**src/rtl/mfp_div_seq.sv**
```systemverilog
// Sequential restoring fixed-point divider: quot = (num << FracW) / den, one quotient bit per clock,
// with round-half-away / truncate, symmetric saturation or wrap, and divide-by-zero flagging.
module mfp_div_seq #(
  parameter int NumW       = 16,
  parameter int DenW       = NumW,
  parameter int OutW       = NumW,
  parameter int FracW      = 0,
  parameter int isUnsigned = 0,
  parameter int isFloor    = 1,
  parameter int Saturate   = 1
) (
  input  logic            clk,
  input  logic            rst,
  input  logic            en,
  input  logic            in_valid,
  output logic            in_ready,
  input  logic [NumW-1:0] num,
  input  logic [DenW-1:0] den,
  output logic            out_valid,
  input  logic            out_ready,
  output logic [OutW-1:0] quot,
  output logic            div_by_zero,
  output logic            overflow
);

  localparam int IterN = NumW + FracW + ((isFloor != 0) ? 0 : 1);
  localparam int CntW  = $clog2(IterN + 1);
  localparam int QW    = IterN + 1;
  localparam int CW    = ((QW > OutW) ? QW : OutW) + 1;

  typedef enum logic [1:0] {IDLE, CALC, FIX, DONE} state_t;

  state_t            state;
  logic [CntW-1:0]   cnt;
  logic              num_neg, den_neg, den_zero;
  logic [IterN-1:0]  dvd, q;
  logic [DenW-1:0]   dmag;
  logic [DenW:0]     rem;

  logic              num_sign, den_sign;
  logic [NumW-1:0]   num_mag;
  logic [DenW-1:0]   den_mag;
  logic [IterN-1:0]  dvd_load;
  logic [DenW:0]     rem_sh;
  logic [DenW+1:0]   trial;
  logic              borrow;

  assign in_ready = (state == IDLE);

  // Magnitudes are unsigned and one bit wider in effect, so the most negative input is exact.
  always_comb begin
    num_sign = (isUnsigned == 0) && num[NumW-1];
    den_sign = (isUnsigned == 0) && den[DenW-1];
    num_mag  = num_sign ? -num : num;
    den_mag  = den_sign ? -den : den;
    dvd_load = '0;
    dvd_load[NumW-1:0] = num_mag;
    dvd_load = dvd_load << (IterN - NumW);
    rem_sh   = (rem << 1) | {{DenW{1'b0}}, dvd[IterN-1]};
    trial    = {1'b0, rem_sh} - {2'b00, dmag};
    borrow   = trial[DenW+1];
  end

  logic [QW-1:0]   mag;
  logic [CW-1:0]   mag_c, max_c;
  logic            res_neg, fix_ovf;
  logic [OutW-1:0] fix_quot;

  // With rounding, q carries one extra LSB below the result; adding it rounds half away from zero.
  always_comb begin
    if (isFloor != 0) mag = {1'b0, q};
    else              mag = {2'b00, q[IterN-1:1]} + {{IterN{1'b0}}, q[0]};
    mag_c = CW'(mag);
    max_c = '0;
    if (isUnsigned != 0) max_c[OutW-1:0] = '1;
    else                 max_c[OutW-2:0] = '1;
    res_neg  = (isUnsigned == 0) && (num_neg ^ den_neg);
    fix_ovf  = 1'b0;
    fix_quot = res_neg ? -mag_c[OutW-1:0] : mag_c[OutW-1:0];
    if (den_zero) begin
      fix_quot = num_neg ? -max_c[OutW-1:0] : max_c[OutW-1:0];
    end else if (mag_c > max_c) begin
      fix_ovf = 1'b1;
      if (Saturate != 0) fix_quot = res_neg ? -max_c[OutW-1:0] : max_c[OutW-1:0];
    end
  end

  always_ff @(posedge clk or posedge rst) begin
    if (rst) begin
      state       <= IDLE;
      cnt         <= '0;
      num_neg     <= 1'b0;
      den_neg     <= 1'b0;
      den_zero    <= 1'b0;
      dvd         <= '0;
      q           <= '0;
      dmag        <= '0;
      rem         <= '0;
      out_valid   <= 1'b0;
      quot        <= '0;
      div_by_zero <= 1'b0;
      overflow    <= 1'b0;
    end else if (en) begin
      case (state)
        IDLE: begin
          if (in_valid) begin
            num_neg  <= num_sign;
            den_neg  <= den_sign;
            den_zero <= (den == '0);
            dvd      <= dvd_load;
            dmag     <= den_mag;
            rem      <= '0;
            q        <= '0;
            cnt      <= '0;
            state    <= CALC;
          end
        end
        CALC: begin
          dvd <= dvd << 1;
          rem <= borrow ? rem_sh : trial[DenW:0];
          q   <= {q[IterN-2:0], ~borrow};
          if (cnt == CntW'(IterN - 1)) begin
            cnt   <= '0;
            state <= FIX;
          end else begin
            cnt <= cnt + 1'b1;
          end
        end
        FIX: begin
          quot        <= fix_quot;
          div_by_zero <= den_zero;
          overflow    <= fix_ovf;
          out_valid   <= 1'b1;
          state       <= DONE;
        end
        DONE: begin
          if (out_ready) begin
            out_valid <= 1'b0;
            state     <= IDLE;
          end
        end
        default: state <= IDLE;
      endcase
    end
  end

endmodule
```
**config.mk**
```make
export PLATFORM = asap7
export DESIGN_NAME = mfp_div_seq
export DESIGN_NICKNAME = d
export VERILOG_FILES = /design/src/rtl/mfp_div_seq.sv
export SDC_FILE = /design/constraint.sdc
export NUM_CORES = 1
export LEC_CHECK = 0
export ABC_AREA = 0
export ABC_CLOCK_PERIOD_IN_PS = 300
export BUFFER_PORTS_ARGS = -buffer_cell BUFx2_ASAP7_75t_R
export CAP_MARGIN = 20
export CORE_MARGIN = 1.2
export CORE_UTILIZATION = 60
export CORNER = BC
export DETAILED_ROUTE_END_ITERATION = 7
export MAX_ROUTING_LAYER = M5
export PLACE_DENSITY = 0.88
export SLEW_MARGIN = 20
export SYNTH_ARGS = -nofsm -noshare
export SYNTH_HDL_FRONTEND = slang
export SYNTH_SLANG_ARGS = --single-unit
```
**constraint.sdc**
```tcl
# times in ps, capacitances in fF
create_clock -name clk -period 300 [get_ports clk]
set_input_delay 45 -clock clk [delete_from_list [all_inputs] [get_ports clk]]
set_output_delay 45 -clock clk [all_outputs]
set_load 1 [all_outputs]
```
==> results of run 1 <==
kinds of logic (layout without fill, tap and decap cells):
kind of cell    after synthesis  after routing  share of synthesized area
fa+ha+maj                     8              8                     0.0121
compound gates              225            225                      0.276
simple gates                163            163                      0.164
buf+inv                      98            148                     0.0588
xor+xnor                     62             62                      0.108
other cells                   1             93                   0.000473
flops                        93             93                      0.381
cell usage in the layout (no fill, tap or decap), types with 10 or more instances in the layout:
cell type    count
XNOR2x2         50
INVx1           58
AND3x1          24
OA211x2         30
AOI21x1         36
NAND2x1         26
BUFx3           18
OAI21x1         21
DFFASRHQNx1     93
OR3x1           32
AO21x1          55
BUFx2           57
OAI22x1         18
OR4x1           10
OA21x2          32
AO32x1          19
TIEHIx1         93
AND2x2          39
power by group through the flow:
stage               logic [mW]  registers (mW)  clock network, mW
floorplan                 1.62           0.815                  0
global placement          1.75           0.839                  0
detailed placement        1.78           0.844                  0
CTS                       1.78           0.831              0.260
global route              1.86           0.843              0.272
finish                    1.79           0.832              0.257
worst max-delay path: cells and delay by family (launching register included):
kind            cells  cell delay (ps)
simple gates        3               60
compound gates      3               81
flops               1               53
buf+inv             1               13
fa+ha+maj           3               65
flip-flops by register name, summed over array words and instances, names as in the netlist, 2 cells and up:
register	count
rem	16
q	16
dmag	16
state	2
quot	16
dvd	16
cnt	5
final cells by class:
cell class | count | area (µm²)
repair buffers | 75 | 5.80
well taps | 90 | 2.62
multi-input cells | 458 | 51.8
fillers | 740 | 46.7
clock buffers | 11 | 1.17
tie cells | 93 | 4.07
clock inverters | 3 | 0.277
flip-flops and latches | 93 | 35.3
inverters | 59 | 2.60
routing by layer:
metal / vias to the layer above / wire (µm)
M3: 438 / 917
M7: - / 0
M2: 3750 / 598
M6: 0 / 0
M4: 42 / 153
M1: 2474 / -
M5: 0 / 44
per-stage QoR:
stage / hold slack (ps) / setup WS (ps) / instance area [µm²] / util / std cells
2_1_floorplan: 36.2 / 33.2 / 96.5 / - / 742
3_3_place_gp: 37.4 / 19.5 / 102 / 0.680 / 868
3_5_place_dp: 37.9 / 17.6 / 102 / 0.680 / 868
4_1_cts: 10.4 / 16.3 / 104 / 0.689 / 882
5_1_grt: 9.74 / 8.53 / 104 / 0.689 / 882
6_report: 9.99 / 12.4 / 104 / 0.689 / 882
how the worst max path moves through the flow:
stage	slack, ps	depth (start not counted)	to
2_1_floorplan	33	10	rem[14]$_DFFE_PP0P_
3_3_place_gp	19	9	dmag[14]$_DFFE_PP0P_
3_5_place_dp	18	9	dmag[14]$_DFFE_PP0P_
4_1_cts	16	10	rem[14]$_DFFE_PP0P_
5_1_grt	9	10	rem[14]$_DFFE_PP0P_
6_report	12	10	rem[14]$_DFFE_PP0P_
==> flow_metrics.py, run 1 <==
metrics = {
    "status": {
        "outcome": "completed",
    },
    "route": {
        "antenna_left": 0,
        "drc": 0,
        "wl_per_cell_um": 1.94,
        "firstDrtPassIters": 4,
        "routed_wirelength_um": 1710,
        "via_per_inst": 7.60,
        "vias": 6704,
        "first_iter_violations": 149,
    },
    "floorplanning": {
        "die_width_um": 14.8,
        "die_area_um2": 220,
        "fp-row-count": 45,
        "ios": 57,
        "start_util": 0.616,
        "die_h_um": 14.8,
        "coreArea_um2": 150,
    },
    "clocking": {
        "clk_pin_slew_ps": 21,
        "cts-buffers-inserted": 9,
        "insertion_delay_ps": 49,
        "holdBufCountCts": 0,
        "numClockSinks": 93,
        "htreeDepth": 3,
        "cts_tree": "done",
        "clockBufferDepth": 2,
        "cts_resized": 0,
        "root_buffer": "BUFx4",
        "cts_setup_buffers": 0,
    },
    "yosys": {
        "synth_top_cells_by_area": "DFFASRHQNx1, XNOR2x2, AO21x1",
        "synth.most_common_cell": "DFFASRHQNx1",
        "synthCells": 650,
        "syn_area_per_cell_um2": 0.142,
        "synth_ff_type": "DFFASRHQNx1",
        "synth_area_um2": 92.5,
        "synth_common_cells": "DFFASRHQNx1, INVx1, AO21x1",
        "yosys_warnings": 1,
        "ys_seq_elements": 93,
        "async_flop_share": 1.00,
        "synth_cell_type_count": 39,
        "yosysSeqAreaShare": 0.381,
        "yosysTopAreaCell": "DFFASRHQNx1",
        "netlist.area_leader.share": 0.381,
    },
    "cells_and_area": {
        "nNetsFinal": 827,
        "syn2layout_area_growth_pct": 11.9,
        "antenna_cells_inserted": 0,
        "drive_gt1_frac": 0.346,
    },
    "sta": {
        "relSlewSlack": 0.510,
        "rsz0062_at_grt": "no",
        "min_period_ps": 288,
        "slew_violations": 0,
        "setup-tns-final_ps": 0,
        "fin_skew_ps": 3.52,
        "max_freq_mhz": 3480,
        "worst_pin_slew_ps": 157,
        "final_hold_viol_count": 0,
        "period_share": 0.959,
        "setup_viol": 0,
    },
    "global_routing": {
        "grt.m3_usage": 0.216,
        "gr-total-overflow": 0,
        "grt.total_usage": 0.128,
        "m4_usage": 0.0157,
        "grt_pass1_vias": 6174,
        "grt_use_m2": 0.218,
        "grt_pass1_wl_um": 2850,
        "top_usage_layer": "M2",
        "grt_max_degree": 69,
    },
    "placement": {
        "port_buffers": 56,
        "globalplace.congestion": 0.614,
        "dpl.hpwl_um": 1260,
    },
    "critical_path": {
        "rr_endpoint": "rem[14]$_DFFE_PP0P_",
        "start_kind": "register",
        "cpMostUsedCell": "MAJx2",
        "ff2ff_setup_slack_ps": 12,
        "reg2reg_depth": 10,
        "cp_max_fo": 5,
        "critPathSlowestCell": "DFFASRHQNx1",
        "cp-startpoint": "dmag[0]$_DFFE_PP0P_",
        "path_class": "reg -> reg",
        "reg2reg_from": "dmag[0]$_DFFE_PP0P_",
        "slowest_delay_ps": 53,
        "crit_required_ps": 335,
        "crit_path_cell_trace": "INVx1, AND2x2, FAx1, MAJx2, MAJx2, AO221x1, AOI221x1, OA21x2, AND5x1, OR3x1",
        "end_kind": "register",
        "worstPathArrival_ps": 323,
    },
    "hold_path": {
        "hold_class": "in -> async",
    },
    "power": {
        "combPwrFrac": 0.622,
        "ir_worst_vdd_mv": 8.37,
        "total_power_mw": 2.88,
        "pwr-share-clk": 0.089,
        "intPower_mw": 1.73,
        "switchingPower_mw": 1.15,
        "seqPwrFrac": 0.289,
        "leakage_nw": 56.7,
        "p_sw_frac": 0.399,
        "p_per_area_nw_per_um2": 27800,
    },
    "flow_run": {
        "cap_violations": 0,
    },
}
Power figures use the tool's default switching activity.
==> run 2: changes to the inputs <==
Settings changed: ABC_CLOCK_PERIOD_IN_PS 300 to 270.
Clock period 300 ps to 270 ps, I/O delays scaled along.
==> run 2 against run 1 <==
The run now ends with setup timing unresolved. Routed wire length grew 3.7%. First-iteration DRC count grew 77%. Clock skew rose by 0.14 ps. Setup slack worse by 16 ps. Non-clock buffer count up 32. Core utilization increased by 2.1 points. Combinational power rose by 19%. Register-to-register slack worse by 16 ps. Maximum frequency rose by 4.9%. Count of clock-buffer cells in the layout is the same. Clock power increased by 19%. Critical path depth stayed put. Largest cell class unchanged. Largest power group unchanged. Highest routed layer unchanged.
==> flow_metrics.py, run 2 (synthesized netlist as in run 1, its figures left out) <==
metrics = {
    "flow_run": {
        "cap_violations": 0,
    },
    "route": {
        "antenna_left": 0,
        "via_per_inst": 7.45,
        "drc": 0,
        "first_iter_violations": 263,
        "wl_per_cell_um": 1.94,
        "firstDrtPassIters": 4,
        "vias": 6821,
        "routed_wirelength_um": 1780,
    },
    "clocking": {
        "cts_tree": "done",
        "insertion_delay_ps": 50,
        "clockBufferDepth": 2,
        "cts-buffers-inserted": 9,
        "root_buffer": "BUFx4",
        "numClockSinks": 93,
        "clk_pin_slew_ps": 20,
        "htreeDepth": 3,
    },
    "sta": {
        "slew_violations": 0,
        "final_hold_viol_count": 0,
        "setup-tns-final_ps": -4.04,
        "period_share": 1.01,
        "rsz0062_at_grt": "yes",
        "setup_viol": 1,
        "relSlewSlack": 0.370,
        "worst_pin_slew_ps": 202,
        "fin_ws_ps": -4.04,
        "hold_ws_ps": 9.71,
        "min_period_ps": 274,
        "max_freq_mhz": 3650,
        "fin_skew_ps": 3.66,
    },
    "placement": {
        "placed_area_um2": 104,
        "dpl.hpwl_um": 1330,
        "globalplace.congestion": 0.595,
        "place_inst": 895,
        "port_buffers": 56,
    },
    "critical_path": {
        "crit_path_cell_trace": "INVx1, AND2x2, FAx1, MAJx2, MAJx2, AO221x1, AOI221x1, OA21x2, AND5x1, OR3x1",
        "worstPathArrival_ps": 310,
        "path_class": "reg -> reg",
        "cpLargestDelayFamily": "compound AO/OA/AOI/OAI gates",
        "critPathSlowestCell": "DFFASRHQNx1",
        "slowest_delay_ps": 45,
        "reg2reg_depth": 10,
        "rr_endpoint": "rem[14]$_DFFE_PP0P_",
        "start_kind": "register",
        "cp.buffers_inverters": 1,
        "reg2reg_from": "dmag[0]$_DFFE_PP0P_",
        "crit_required_ps": 306,
        "cp_max_fo": 5,
        "cpMostUsedCell": "MAJx2",
        "ff2ff_setup_slack_ps": -4,
        "end_kind": "register",
    },
    "cells_and_area": {
        "drive_gt1_frac": 0.374,
        "utilization": 0.710,
        "final_cell_mix": "DFFASRHQNx1, TIEHIx1, INVx1",
        "nNetsFinal": 860,
        "stdcell_area_um2": 107,
        "antenna_cells_inserted": 0,
        "layoutNonFillerInstCount": 916,
        "syn2layout_area_growth_pct": 15.4,
    },
    "hold_path": {
        "hold_class": "in -> async",
    },
    "floorplanning": {
        "ios": 57,
        "die_h_um": 14.8,
        "coreArea_um2": 150,
        "fp-row-count": 45,
        "die_width_um": 14.8,
        "die_area_um2": 220,
        "start_util": 0.616,
    },
    "power": {
        "p_sw_frac": 0.396,
        "pwr-share-clk": 0.091,
        "leakage_nw": 59.5,
        "intPower_mw": 2.01,
        "p_per_area_nw_per_um2": 31200,
        "switchingPower_mw": 1.32,
        "ir_worst_vdd_mv": 9.34,
        "combPwrFrac": 0.638,
        "seqPwrFrac": 0.270,
    },
    "global_routing": {
        "grt_pass1_vias": 6311,
        "gr-total-overflow": 0,
        "grt_pass1_wl_um": 2900,
        "grt.total_usage": 0.131,
        "grt_max_degree": 94,
    },
    "status": {
        "outcome": "finished with violations",
        "violations": "setup timing",
    },
}
## run 2: cell count changes in the layout (fill, tap and decap cells not counted), sizes merged
| cell | delta |
|---|---|
| BUF | +32 |
| INV | +1 |
| NAND3 | +1 |
## run 2: metrics by stage
step	worst slack (ps)	total power, mW
floorplan	3.24	2.71
global placement	-2.01	2.94
detailed placement	-5.61	2.99
CTS	0.675	3.29
global route	-7.31	3.44
finish	-4.04	3.33
## run 2: layer usage
| layer | routed length [µm] | up-vias | track usage | part of all wire |
|---|---|---|---|---|
| M3 | 951 | 452 | 0.219 | 0.54 |
| M2 | 587 | 3776 | 0.221 | 0.33 |
| M5 | 48 | 0 | 0.0277 | 0.027 |
| M6 | 0 | 0 | - | 0 |
| M7 | 0 | - | - | 0 |
| M1 | - | 2544 | - | - |
| M4 | 190 | 49 | 0.0192 | 0.11 |
## run 2: worst max path at each step
stage	from	endpoint	cells after the start
after detailed placement	den[2]	dmag[14]$_DFFE_PP0P_	9
after global routing	dmag[0]$_DFFE_PP0P_	rem[14]$_DFFE_PP0P_	10
final	dmag[0]$_DFFE_PP0P_	rem[14]$_DFFE_PP0P_	10
after global placement	den[2]	dmag[14]$_DFFE_PP0P_	9
after floorplan	dmag[0]$_DFFE_PP0P_	rem[14]$_DFFE_PP0P_	10
after CTS	dmag[0]$_DFFE_PP0P_	rem[14]$_DFFE_PP0P_	10
## run 2: power by group through the flow
stage	logic, mW	clock network [mW]	registers, mW
6_report	2.13	0.305	0.901
5_1_grt	2.20	0.320	0.914
4_1_cts	2.09	0.304	0.900
3_5_place_dp	2.07	0	0.914
3_3_place_gp	2.03	0	0.909
2_1_floorplan	1.80	0	0.905
## run 2: layout make-up
type | instances | area (µm²)
clock buffers | 11 | 1.22
repair buffers | 107 | 8.60
tie cells | 93 | 4.07
clock inverters | 4 | 0.379
inverters | 59 | 2.60
fillers | 712 | 43.5
flip-flops and latches | 93 | 35.3
multi-input cells | 459 | 52.0
well taps | 90 | 2.62
## run 2: what timing repair did
item	CTS	global route
gates resized for setup	0	2
setup buffers	2	3
gates cloned	0	1
pin swaps	3	6
setup endpoints to repair	1	11
hold buffers	0	0
## run 2: worst reg2reg max path, stage by stage, from the launching register on
cell and delay (ps):
DFFASRHQNx1 45, INVx1 12, AND2x2 18, FAx1 18
MAJx2 25, MAJx2 21, AO221x1 25, AOI221x1 29
OA21x2 26, AND5x1 30, OR3x1 12
